[config.mk]
export PLATFORM = asap7
export DESIGN_NAME = mod_counter
export DESIGN_NICKNAME = d
export VERILOG_FILES = /design/src/rtl/counter_pkg.sv /design/src/rtl/clk_prescaler.sv /design/src/rtl/mod_counter.sv
export SDC_FILE = /design/constraint.sdc
export NUM_CORES = 1
export LEC_CHECK = 0
export BUFFER_PORTS_ARGS = -buffer_cell BUFx2_ASAP7_75t_R
export CORE_UTILIZATION = 52
export CORNER = WC
export DETAILED_ROUTE_END_ITERATION = 12
export GPL_TIMING_DRIVEN = 0
export PLACE_DENSITY = 0.81
export SLEW_MARGIN = 20
export SYNTH_ARGS = -nofsm -noshare
export SYNTH_HDL_FRONTEND = slang
export SYNTH_SLANG_ARGS = --single-unit
[constraint.sdc]
# times in ps, capacitances in fF
create_clock -name clk -period 485 [get_ports clk]
set_clock_uncertainty 10 [all_clocks]
set_input_delay 0 -clock clk [delete_from_list [all_inputs] [get_ports clk]]
set_output_delay 0 -clock clk [all_outputs]
set_load 3 [all_outputs]
[src/rtl/counter_pkg.sv]
// Shared encodings and helpers for the counter family.
// Direction/mode constants and a width helper for prescalers.
package counter_pkg;

  localparam logic DIR_UP = 1'b1;
  localparam logic DIR_DN = 1'b0;

  localparam int MODE_WRAP = 0;
  localparam int MODE_SAT  = 1;

  function automatic int clog2(input longint unsigned v);
    int r;
    longint unsigned x;
    r = 0;
    x = 1;
    while (x < v) begin
      x = x << 1;
      r++;
    end
    return r;
  endfunction

endpackage

[src/rtl/clk_prescaler.sv]
// Enable-gated prescaler: tick on every PRESCALE-th enabled cycle.
// tick is combinational so the consumer steps on the same edge.
module clk_prescaler
  import counter_pkg::*;
#(
  parameter int PRESCALE = 1
) (
  input  logic clk,
  input  logic reset,
  input  logic en,
  input  logic restart,
  output logic tick
);

  localparam int PW =
    (clog2(PRESCALE) < 1) ? 1 : clog2(PRESCALE);
  localparam logic [PW-1:0] LAST = PW'(PRESCALE - 1);

  logic [PW-1:0] r_cnt;

  always_ff @(posedge clk) begin
    if (reset || restart) begin
      r_cnt <= '0;
    end else if (en) begin
      r_cnt <= (r_cnt == LAST) ? '0 : r_cnt + PW'(1);
    end
  end

  assign tick = en && (r_cnt == LAST);

endmodule

[src/rtl/mod_counter.sv]
// Modulo up/down counter with prescale, load/clear,
// wrap-or-saturate and terminal-count/overflow flags.
module mod_counter
  import counter_pkg::*;
#(
  parameter int     WIDTH    = 8,
  parameter longint MODULUS  = 256,
  parameter int     PRESCALE = 1,
  parameter int     SATURATE = 0
) (
  input  logic             clk,
  input  logic             reset,
  input  logic             en,
  input  logic             up_dn,
  input  logic             load,
  input  logic [WIDTH-1:0] load_val,
  input  logic             clear,
  output logic [WIDTH-1:0] value,
  output logic             tc,
  output logic             wrap,
  output logic             ovf
);

  localparam logic [WIDTH-1:0] MAXV = WIDTH'(MODULUS - 1);
  localparam bit SAT = (SATURATE == MODE_SAT);

  logic [WIDTH-1:0] r_value;
  logic             r_wrap;
  logic             r_ovf;

  logic             w_tick;
  logic             w_do_clr;
  logic             w_do_ld;
  logic             w_do_step;
  logic             w_at_top;
  logic             w_at_bot;
  logic [WIDTH-1:0] w_ld_val;
  logic [WIDTH-1:0] w_nxt_value;
  logic             w_nxt_wrap;
  logic             w_nxt_ovf;

  clk_prescaler #(
    .PRESCALE (PRESCALE)
  ) u_pre (
    .clk     (clk),
    .reset   (reset),
    .en      (en),
    .restart (clear | load),
    .tick    (w_tick)
  );

  // Mutually exclusive actions encode clear > load > step.
  assign w_do_clr  = clear;
  assign w_do_ld   = load & ~clear;
  assign w_do_step = w_tick & ~load & ~clear;

  assign w_at_top = (r_value == MAXV);
  assign w_at_bot = (r_value == '0);
  assign w_ld_val = (load_val > MAXV) ? MAXV : load_val;

  always_comb begin
    w_nxt_value = r_value;
    w_nxt_wrap  = 1'b0;
    w_nxt_ovf   = r_ovf;
    unique case (1'b1)
      w_do_clr: begin
        w_nxt_value = '0;
        w_nxt_ovf   = 1'b0;
      end
      w_do_ld: begin
        w_nxt_value = w_ld_val;
      end
      w_do_step: begin
        if (up_dn == DIR_UP) begin
          if (w_at_top) begin
            w_nxt_wrap = 1'b1;
            w_nxt_ovf  = 1'b1;
            if (!SAT) w_nxt_value = '0;
          end else begin
            w_nxt_value = r_value + WIDTH'(1);
          end
        end else begin
          if (w_at_bot) begin
            w_nxt_wrap = 1'b1;
            w_nxt_ovf  = 1'b1;
            if (!SAT) w_nxt_value = MAXV;
          end else begin
            w_nxt_value = r_value - WIDTH'(1);
          end
        end
      end
      default: ;
    endcase
  end

  always_ff @(posedge clk) begin
    if (reset) begin
      r_value <= '0;
      r_wrap  <= 1'b0;
      r_ovf   <= 1'b0;
    end else begin
      r_value <= w_nxt_value;
      r_wrap  <= w_nxt_wrap;
      r_ovf   <= w_nxt_ovf;
    end
  end

  assign value = r_value;
  assign wrap  = r_wrap;
  assign ovf   = r_ovf;
  assign tc    = (up_dn == DIR_DN) ? w_at_bot : w_at_top;

endmodule

; Word level (Yosys, flattened, before mapping)
; Cells that the tools add are included.
[totals]
reg_bits = 11
input_bits = 14
output_inout_bits = 11
word_cells = 38
[op_classes]
addsub = 3
eq_ne = 3
mux = 13
bitwise = 8
n_reduce_logical = 7
[op_table]
columns = cell, n
row1 = $mux W8, 3
row2 = $pmux W8 S3, 1
row3 = $add A8 B1 Y8 const B, 1
row4 = $eq A8 B8 Y1 const B, 1
row5 = $logic_not A8 Y1, 1
row6 = $mux W1, 8
row7 = $sub A8 B1 Y8 const B, 1
row8 = $ne A3 B2 Y1 const B, 2
row9 = $not A1 Y1, 4
row10 = $and A1 B1 Y1, 3
row11 = $reduce_and A3 Y1, 1
row12 = $reduce_bool A3 Y1, 1
row13 = $pmux W1 S2, 1
row14 = $reduce_bool A2 Y1, 1
row15 = $reduce_or A2 Y1, 1
row16 = $add A1 B1 Y1 const B, 1
row17 = $logic_and A1 B1 Y1, 1
row18 = $logic_or A1 B1 Y1, 1
row19 = $or A1 B1 Y1, 1

; Logic depth before layout (Yosys ltp)
; Gate-level depths: netlist of run 1.
[depth]
depth_word = 6
mapped_depth = 6

; Hierarchy
; A second synthesis of run 1 with hierarchy kept.
[unflattened]
hier_cells = 96
hier_area_um2 = 12.014
[by_module_without_submodules]
columns = mod, n_inst, cells_each, area_per_inst_um2, seq_area_each_um2
row1 = mod_counter, 1, 95, 11.941, 2.916
row2 = clk_prescaler, 1, 1, 0.073, 0.000

; Least setup slack after synthesis of run 1
; Ideal clock, no wire load.
[synth_path]
kind = register to register
start = register r_value[1], in the netlist value[1]
end = register r_ovf, in the netlist ovf
setup_ps = 28.3
arrival_ps = 350.0
path_slack_ps = 96.7
stages_incl_launch_ff = 6
synth_period_minus_slack_ps = 388.3
cell_sequence = DFFHQNx1 AND4x2 AND5x1 AO21x2 AND4x2 AO21x2
[synth_between]
elab_chain_cells = 3
elab_cells_between_ends = 5
cone_classes = eq/ne: 3 / reduce/logical: 2
[synth_rtl]
columns = item, line
row1 = from (decl), mod_counter.sv:27  ; logic [WIDTH-1:0] r_value;
row2 = from (signal assigned), mod_counter.sv:102  ; r_value <= w_nxt_value;
row3 = $eq A8 B8 Y1 or $logic_not A8 Y1 (tied branches), "mod_counter.sv:57, mod_counter.sv:58"
row4 = $ne A3 B2 Y1 (no source line), -
row5 = $reduce_and A3 Y1 (no source line) (*), -
row6 = to (signal assigned), mod_counter.sv:104  ; r_ovf <= w_nxt_ovf;
row7 = to (decl), mod_counter.sv:29  ; logic r_ovf;
; Mark *: on every way between the ends. The rest lies on a longest branch, timed or not.
; A chain may end at the register's enable or synchronous reset.

; Worst setup path in the final report of run 1
[layout_path]
start = register r_value[1], in the netlist value[1]
end = register r_wrap, in the netlist wrap
[layout_between]
elab_chain_cells = 3
elab_cells_between_ends = 5
cone_classes = eq/ne: 1 / mux: 3 / reduce/logical: 1
[layout_rtl]
columns = item, line
row1 = $eq A8 B8 Y1 or $logic_not A8 Y1 (tied branches), "mod_counter.sv:57, mod_counter.sv:58"
row2 = "$mux W1, on equally long branches", "mod_counter.sv:75, mod_counter.sv:83"
row3 = $mux W1 (*), mod_counter.sv:74  ; if (up_dn == DIR_UP) begin
row4 = to (signal assigned), mod_counter.sv:103  ; r_wrap <= w_nxt_wrap;
row5 = to (decl), mod_counter.sv:28  ; logic r_wrap;
; Marks and branches as above.

==> impl_metrics.json, run 1 <==
{
  "ys_warn_count": 1,
  "syn_nets": 109,
  "htreeDepth": 1,
  "pwr-share-seq": 0.406,
  "grt_max_degree": 10,
  "synth_area_per_cell_um2": 0.122,
  "arrival_ps": 426,
  "cp_top_family": "simple AND/OR/NAND/NOR gates",
  "finish.net_count": 154,
  "routed-wl-m4_um": 24,
  "power_w": 0.0000522,
  "critPathSlowestCell": "DFFHQNx1",
  "fin_crit_ps": 394,
  "core_um2": 21.3,
  "worstPathCellList": "AND4x2 -> AND5x1 -> AO21x2 -> AND4x2 -> BUFx2",
  "rr_endpoint": "wrap",
  "slew_violations": 0,
  "clkPwrFrac": 0.222,
  "worstHoldPathCells": 4,
  "rows": 17,
  "setup_tns_ps": 0,
  "insertion_delay_ps": 58,
  "cp_slowest_stage_delay_ps": 114,
  "cts-buffers-inserted": 3,
  "worst_pin_slew_ps": 114,
  "dr.pass1.iters": 2,
  "clock-sinks": 10,
  "crit_top_cell": "AND4x2",
  "drt_iter0_markers": 13,
  "rr_worst_depth": 5,
  "grt_pass1_vias": 1019,
  "holdWs_ps": 4.97,
  "gp_congestion": 0.487,
  "viasPerCell": 6.16,
  "hold_end": "value[0]",
  "ant_nets": 0,
  "rsz0062_at_grt": "false",
  "cp.required_ps": 517,
  "timing.fmax_mhz": 2540,
  "cp-start-kind": "flip-flop",
  "track_usage": 0.0777,
  "reg2reg_from": "value[1]",
  "num_vias": 1060,
  "swShare": 0.325,
  "grt_overflow": 0,
  "grt_first_pass_wirelength_um": 437,
  "power.internal_w": 0.0000350,
  "wl_m2_um": 89,
  "io_buffer_count": 22,
  "postLayoutCoreUtil": 0.737,
  "initial_utilization": 0.544,
  "syn_area_um2": 11.6,
  "worstSetupPathType": "flip-flop to flip-flop",
  "reg2reg_slack_ps": 91,
  "setup_violations": 0,
  "relSlewSlack": 0.644,
  "comb_power_share": 0.372,
  "period_share": 0.812,
  "ys_ff_latch": 10,
  "antenna_cells": 0,
  "path_clk_slew_ps": 30,
  "die_w_um": 6.72,
  "drc": 0,
  "layout-drive-gt1-share": 0.507,
  "dieArea_um2": 45.2,
  "cts_tree": "built",
  "place_hpwl_um": 184,
  "cts_resized": 0,
  "ys_seq_area_frac": 0.252,
  "cts_root_buf": "BUFx2",
  "cp.buffers_inverters": 1,
  "min_from": "reset",
  "clockBufferDepth": 2,
  "run_status": "complete, no violations",
  "syn_inst": 95,
  "vdd_drop_max_mv": 1.42,
  "cp_max_fo": 7,
  "die_y_um": 6.72,
  "power.switching_w": 0.0000170,
  "p_per_area_nw_per_um2": 3320,
  "drt_wl_total_um": 252,
  "leakagePower_nw": 182,
  "ys_types": 27,
  "place_area_um2": 14.2,
  "syn2layout_area_growth_pct": 35.6,
  "post-route-cell-area_um2": 15.7,
  "worstSetupEndpointType": "flip-flop",
  "ios": 25,
  "hold_class": "input pin to flip-flop",
  "wl_per_cell_um": 1.47,
  "wl_m3_um": 125,
  "drv_cap": 0,
  "finalHoldViolations": 0
}
[Yosys cell counts, drive strengths merged]
cell | number | area, um^2
BUF | 5 | 0.583
AOI221 | 4 | 0.816
AOI211 | 2 | 0.350
XNOR2 | 3 | 0.481
OR3 | 5 | 0.437
AOI21 | 6 | 0.700
OR2 | 3 | 0.262
AND4 | 4 | 0.452
NAND2 | 10 | 0.875
AND5 | 1 | 0.117
OR4 | 2 | 0.233
AND3 | 1 | 0.0875
OA21 | 2 | 0.204
AO32 | 3 | 0.350
NOR2 | 4 | 0.350
AO21 | 7 | 0.642
OAI21 | 3 | 0.350
AND2 | 4 | 0.350
NOR3 | 2 | 0.321
INV | 13 | 0.598
OA211 | 1 | 0.117
DFFHQN | 10 | 2.92
[power by group through the flow]
stage	combinational, W	sequential [W]	clock [W]
after CTS	0.0000191	0.0000212	0.0000115
after floorplan	0.0000135	0.0000217	0
after global placement	0.0000171	0.0000218	0
after detailed placement	0.0000174	0.0000219	0
final	0.0000194	0.0000212	0.0000116
after global routing	0.0000203	0.0000212	0.0000123
[state kept, by name (all words and copies together) (netlist names)]
signal / flops
ovf: 1
value: 8
wrap: 1
[placed cells by master, fill, tap and decap left out, drive strengths merged, types with 3 or more instances in the layout]
cell type   n
NAND2      10
BUF        48
AND2        4
OAI21       3
XNOR2       3
AOI221      4
DFFHQN     10
OR2         3
AOI21       6
AND4        4
OR3         5
INV        13
AO21        7
AO32        3
NOR2        4
[kinds of logic (layout without fill, tap and decap cells)]
logic type | Yosys count | in the layout | share of synthesized area
buffers and inverters | 18 | 61 | 0.102
AO/OA/AOI/OAI | 28 | 28 | 0.304
AND/OR/NAND/NOR | 36 | 36 | 0.301
XOR/XNOR | 3 | 3 | 0.0415
flip-flops | 10 | 10 | 0.252
[worst max-delay path by stage]
stage	from	to	slack (ps)	cells after the start
floorplan	value[1]	ovf	97	5
global placement	value[1]	ovf	96	5
detailed placement	value[1]	ovf	97	5
CTS	value[1]	wrap	95	5
global route	value[1]	value[6]	81	6
finish	value[1]	wrap	91	5
[per-stage QoR]
stage                     cells  setup WS, ps
after global routing        172          81.0
final                       172          91.2
after CTS                   170          94.8
after detailed placement    151          96.7
after global placement      151          96.4
after floorplan              95          96.7
[routing by layer]
metal / vias up / GRT usage / share of wire
M7: - / 0 / 0
M6: 0 / 0 / 0
M5: 0 / 0.0438 / 0.052
M4: 15 / 0.0292 / 0.095
M3: 76 / 0.158 / 0.50
M2: 548 / 0.149 / 0.35
M1: 421 / - / -
[what timing repair did]
item / CTS / global route
setup buffers: 0 / 0
hold endpoints to repair: 10 / 1
hold buffers: 16 / 2
[worst min-delay path: stages]
cell and delay, ps:
BUFx2 19, BUFx3 24, NOR2x1 19, AND2x2 33
[final cells by class]
type / count / area [um^2]
Fill cell: 125 / 5.60
Buffer: 5 / 0.583
Tap cell: 34 / 0.991
Clock buffer: 3 / 0.219
Multi-Input combinational cell: 67 / 7.49
Sequential cell: 10 / 2.92
Timing Repair Buffer: 40 / 2.92
Inverter: 13 / 0.598
No activity file was read; power rests on OpenSTA's default activity.
==> run 2: changes to the inputs <==
Settings changed: ABC_AREA set to 1, CORE_UTILIZATION 52 to 54, PLACE_DENSITY 0.81 to 0.82.
Clock period 485 ps to 396 ps, I/O delays scaled along.
==> run 2 against run 1 <==
Compared with the run above: cell count increased by 22%; cell area up 17%; hold slack got worse by 1.3 ps; critical path depth is the same; largest power group is now combinational cells; highest routed layer unchanged; register-to-register slack lost 72 ps; via count grew 15%; flip-flop and latch count unchanged.
==> impl_metrics.json, run 2 <==
{
  "run_status": "complete, no violations",
  "cp_top_family": "simple AND/OR/NAND/NOR gates",
  "critPathSlowestCell": "DFFHQNx1",
  "gp_congestion": 0.460,
  "cp.depth": 5,
  "reg2reg_slack_ps": 19,
  "netlist_top_cells_area": "DFFHQNx1, AOI21x1, NAND2x1",
  "setup_violations": 0,
  "rr_worst_depth": 8,
  "ys.flop_type": "DFFHQNx1",
  "cp_slowest_stage_delay_ps": 111,
  "viasPerCell": 5.82,
  "finish.net_count": 189,
  "track_usage": 0.0728,
  "period_share": 0.955,
  "setup_tns_ps": 0,
  "ys_ff_latch": 10,
  "synth_top_area_frac": 0.208,
  "layout-drive-gt1-share": 0.422,
  "reg2reg_from": "value[1]",
  "antenna_cells": 0,
  "arrival_ps": 368,
  "die_w_um": 7.09,
  "clockBufferDepth": 2,
  "io_buffer_count": 22,
  "initial_utilization": 0.574,
  "die_y_um": 7.09,
  "synth_area_per_cell_um2": 0.109,
  "endpoint": "tc",
  "drv_cap": 0,
  "syn_nets": 142,
  "worstSetupPathType": "flip-flop to primary output",
  "leakagePower_nw": 209,
  "cts_tree": "built",
  "holdWs_ps": 3.64,
  "cp.buffers_inverters": 1,
  "syn_inst": 128,
  "rsz0062_at_grt": "false",
  "ios": 25,
  "ys_warn_count": 1,
  "drt_iter0_markers": 20,
  "htreeDepth": 1,
  "vdd_drop_max_mv": 1.83,
  "insertion_delay_ps": 59,
  "worstSetupEndpointType": "primary output",
  "cp-start-kind": "flip-flop",
  "rr_endpoint": "value[5]",
  "slew_violations": 0,
  "synth_most_common_cell": "INVx1",
  "wl_per_cell_um": 1.28,
  "worst_pin_slew_ps": 114,
  "cp_max_fo": 5,
  "ys_seq_area_frac": 0.208,
  "drt_wl_total_um": 267,
  "relSlewSlack": 0.644,
  "cts-buffers-inserted": 3,
  "rows": 18,
  "grt_max_degree": 10,
  "worstPathCellList": "NAND2x1 -> NOR2x1 -> NAND3x1 -> AOI21x1 -> BUFx2",
  "num_vias": 1216,
  "p_per_area_nw_per_um2": 3790,
  "syn_area_um2": 14.0,
  "drc": 0,
  "stdcell_count": 209,
  "path_clk_slew_ps": 30,
  "netlist_top_cells_count": "INVx1, NAND2x1, AOI21x1, DFFHQNx1",
  "finalHoldViolations": 0,
  "grt_pass1_vias": 1179,
  "cts_root_buf": "BUFx2",
  "dr.pass1.iters": 2,
  "final_common_cell": "BUFx2",
  "async_flop_share": 0,
  "fin_crit_ps": 378,
  "yosys.area.top_type": "DFFHQNx1",
  "final_cell_mix": "BUFx2, INVx1, NAND2x1",
  "timing.fmax_mhz": 2640,
  "syn2layout_area_growth_pct": 30.9,
  "dieArea_um2": 50.3,
  "hold_class": "input pin to flip-flop",
  "ant_nets": 0,
  "place_hpwl_um": 209,
  "ys_types": 21,
  "cp.required_ps": 386,
  "cp-startpoint": "value[4]",
  "grt_first_pass_wirelength_um": 470,
  "clock-sinks": 10,
  "place_inst": 186,
  "grt_overflow": 0,
  "core_um2": 24.4,
  "largest_reg_flops": 8
}
run 2: final cells by class:
class / count / area (um^2)
repair buffers: 42 / 3.06
inverters: 25 / 1.18
multi-input cells: 90 / 9.61
clock buffers: 3 / 0.219
fillers: 143 / 6.07
flip-flops and latches: 10 / 2.92
well taps: 36 / 1.05
plain buffers: 3 / 0.306
run 2: report_power, final:
group	internal, W	leakage [nW]	total (W)	switching (W)
registers	0.0000251	26.7	0.0000270	0.00000188
logic	0.0000126	180	0.0000284	0.0000156
clock network	0.00000606	2.83	0.0000140	0.00000799
total	0.0000438	209	0.0000695	0.0000255
run 2: how the worst min path moves through the flow:
stage                            from  endpoint  slack [ps]  depth (start not counted)
after floorplan                 clear  value[5]          13                          3
after global placement          reset      wrap          37                          2
after detailed placement        reset      wrap          38                          2
after CTS                 load_val[0]  value[0]           3                          3
after global routing             load  value[0]           3                          3
final                           clear       ovf           4                          5
run 2: per-stage QoR:
step / instance area (um^2) / util / setup WS [ps] / total power (W)
finish: 18.3 / 0.751 / 17.9 / 0.0000695
CTS: 18.1 / 0.740 / 7.77 / 0.0000688
global route: 18.3 / 0.751 / 1.64 / 0.0000721
floorplan: 14.0 / - / 45.0 / 0.0000485
global placement: 16.7 / 0.683 / 27.6 / 0.0000530
detailed placement: 16.7 / 0.683 / 24.5 / 0.0000535
run 2: metal layers:
layer / wire length, um / vias to the layer above / part of all wire / track usage
M7: 0 / - / 0 / 0
M6: 0 / 0 / 0 / 0
M5: 17 / 0 / 0.064 / 0.0401
M4: 24 / 20 / 0.090 / 0.0234
M3: 132 / 60 / 0.49 / 0.146
M2: 92 / 635 / 0.34 / 0.147
M1: - / 501 / - / -
run 2: timing repair:
action / in CTS / in global routing
hold buffers: 14 / 1
hold endpoints to repair: 10 / 1
pin swaps: 0 / 4
cloned: 0 / 0
setup endpoints to repair: 1 / 2
gates resized for setup: 0 / 0
setup buffers: 2 / 3
run 2: kinds of logic (layout without fill, tap and decap cells):
group / count (synthesis) / in the layout / synth area share
AOI/OAI and AO/OA: 46 / 46 / 0.361
DFF: 10 / 10 / 0.208
xor gates and xnor gates: 1 / 1 / 0.0114
and+or+nand+nor: 43 / 43 / 0.313
buffers and inverters: 28 / 73 / 0.106
run 2: tightest hold or removal path, delay by kind of cell:
| family | cells | cell delay (ps) |
|---|---|---|
| buffers and inverters | 3 | 58 |
| AND/OR/NAND/NOR | 1 | 22 |
| AO/OA/AOI/OAI | 1 | 14 |
==> run 3: changes to the inputs <==
Settings changed: ABC_AREA 1 to 0, CORE_UTILIZATION 54 to 52, PLACE_DENSITY 0.82 to 0.81.
==> run 3 against run 2 <==
Compared with the run above: wire length fell by 6.0%; critical path type is now flip-flop to flip-flop; fmax down 0.59%; non-clock buffer count up 1; largest cell class unchanged; power down 8.3%; register-to-register slack lost 3 ps.
==> impl_metrics.json, run 3 (synthesis results as in run 1) <==
{
  "num_vias": 1037,
  "setup_tns_ps": 0,
  "relSlewSlack": 0.649,
  "rows": 17,
  "setup_violations": 0,
  "timing.fmax_mhz": 2630,
  "holdWs_ps": 4.37,
  "die_y_um": 6.72,
  "track_usage": 0.0777,
  "slew_violations": 0,
  "grt_first_pass_wirelength_um": 437,
  "cts_root_buf": "BUFx2",
  "dieArea_um2": 45.2,
  "insertion_delay_ps": 58,
  "initial_utilization": 0.544,
  "cp_max_fo": 7,
  "rr_endpoint": "value[6]",
  "io_buffer_count": 22,
  "cts_resized": 0,
  "gp_congestion": 0.487,
  "finalHoldViolations": 0,
  "period_share": 0.960,
  "dr.pass1.iters": 3,
  "worstSetupPathType": "flip-flop to flip-flop",
  "antenna_cells": 0,
  "core_um2": 21.3,
  "wl_per_cell_um": 1.45,
  "layout-drive-gt1-share": 0.511,
  "rr_worst_depth": 7,
  "ios": 25,
  "hold_end": "value[0]",
  "largest_reg_flops": 8,
  "min_from": "reset",
  "rsz0062_at_grt": "false",
  "viasPerCell": 5.99,
  "run_status": "complete, no violations",
  "die_w_um": 6.72,
  "drc": 0,
  "arrival_ps": 411,
  "leakagePower_nw": 183,
  "vdd_drop_max_mv": 1.74,
  "grt_overflow": 0,
  "worstSetupEndpointType": "flip-flop",
  "grt_pass1_vias": 1019,
  "clockBufferDepth": 2,
  "ant_nets": 0,
  "cp.required_ps": 427,
  "cts_tree": "built",
  "clock-sinks": 10,
  "drv_cap": 0,
  "p_per_area_nw_per_um2": 4040,
  "reg2reg_slack_ps": 16,
  "timing.final.ws_setup_ps": 15.7,
  "finish.net_count": 155,
  "hold_class": "input pin to flip-flop",
  "drt_wl_total_um": 251,
  "path_clk_slew_ps": 31,
  "cp-start-kind": "flip-flop",
  "htreeDepth": 1,
  "final_cell_mix": "BUFx2, INVx1, NAND2x1, DFFHQNx1, AOI21x1",
  "postLayoutCoreUtil": 0.741,
  "reg2reg_from": "value[0]",
  "drt_iter0_markers": 9,
  "cts-buffers-inserted": 3,
  "pre_cts_slack_ps": 7.66,
  "worst_pin_slew_ps": 112,
  "grt_max_degree": 10,
  "final_common_cell": "BUFx2",
  "worstHoldPathCells": 4,
  "syn2layout_area_growth_pct": 36.2,
  "fin_crit_ps": 380,
  "nFillCells": 124,
  "place_hpwl_um": 184
}
## run 3: changes by cell type in the layout (fill, tap and decap cells not counted), moves of 5 or more
cell / delta
AOI21x1: -11
OA21x2: -7
OAI21x1: -6
NAND2x1: -8
OR3x1: +5
INVx1: -10
NOR2x1: -5
## run 3: worst max path at each step
stage                   from  slack, ps  endpoint  depth (start not counted)
floorplan           value[1]          8       ovf                          5
global placement    value[1]          7       ovf                          5
detailed placement  value[1]          8       ovf                          5
CTS                 value[1]          6      wrap                          5
global route        value[0]          2  value[6]                          7
finish              value[0]         16  value[6]                          7
## run 3: area by class of cell
class | instances | area, um^2 | area share
tap | 34 | 0.991 | 0.0628
inverter | 13 | 0.598 | 0.0379
multi-input combinational | 67 | 7.49 | 0.475
buffer | 5 | 0.583 | 0.0369
timing repair buffer | 41 | 2.99 | 0.189
clock buffer | 3 | 0.219 | 0.0139
sequential | 10 | 2.92 | 0.185
## run 3: critical path: stages (launching register included)
cell,delay [ps]
DFFHQNx1,84
BUFx6f,38
OR4x2,75
NOR3x1,36
AOI21x1,27
AO21x1,38
AOI221x1,23
BUFx2,31
## run 3: routing by layer
metal,wire [um],up-vias,GRT usage
M7,0,-,0
M6,0,0,0
M5,13,0,0.0438
M4,28,12,0.0292
M3,125,65,0.158
M2,84,537,0.149
M1,-,423,-
## run 3: report_power, final
| part | leakage (nW) | switching (W) | total (W) | internal (W) |
|---|---|---|---|---|
| Clock | 2.83 | 0.00000793 | 0.0000140 | 0.00000606 |
| Sequential | 26.3 | 0.000000844 | 0.0000258 | 0.0000249 |
| Combinational | 154 | 0.0000118 | 0.0000239 | 0.0000120 |
## run 3: metrics by stage
step | cell area, um^2 | total power (W) | cells
after floorplan | 11.6 | 0.0000432 | 95
after global placement | 14.2 | 0.0000477 | 151
after detailed placement | 14.2 | 0.0000481 | 151
after CTS | 15.6 | 0.0000634 | 170
after global routing | 15.8 | 0.0000659 | 173
final | 15.8 | 0.0000637 | 173
## run 3: timing repair
action                                  CTS  global route
setup buffers                             0             1
endpoints found under the setup margin    0             4
hold buffers                             16             2
hold endpoints to repair                 10             1
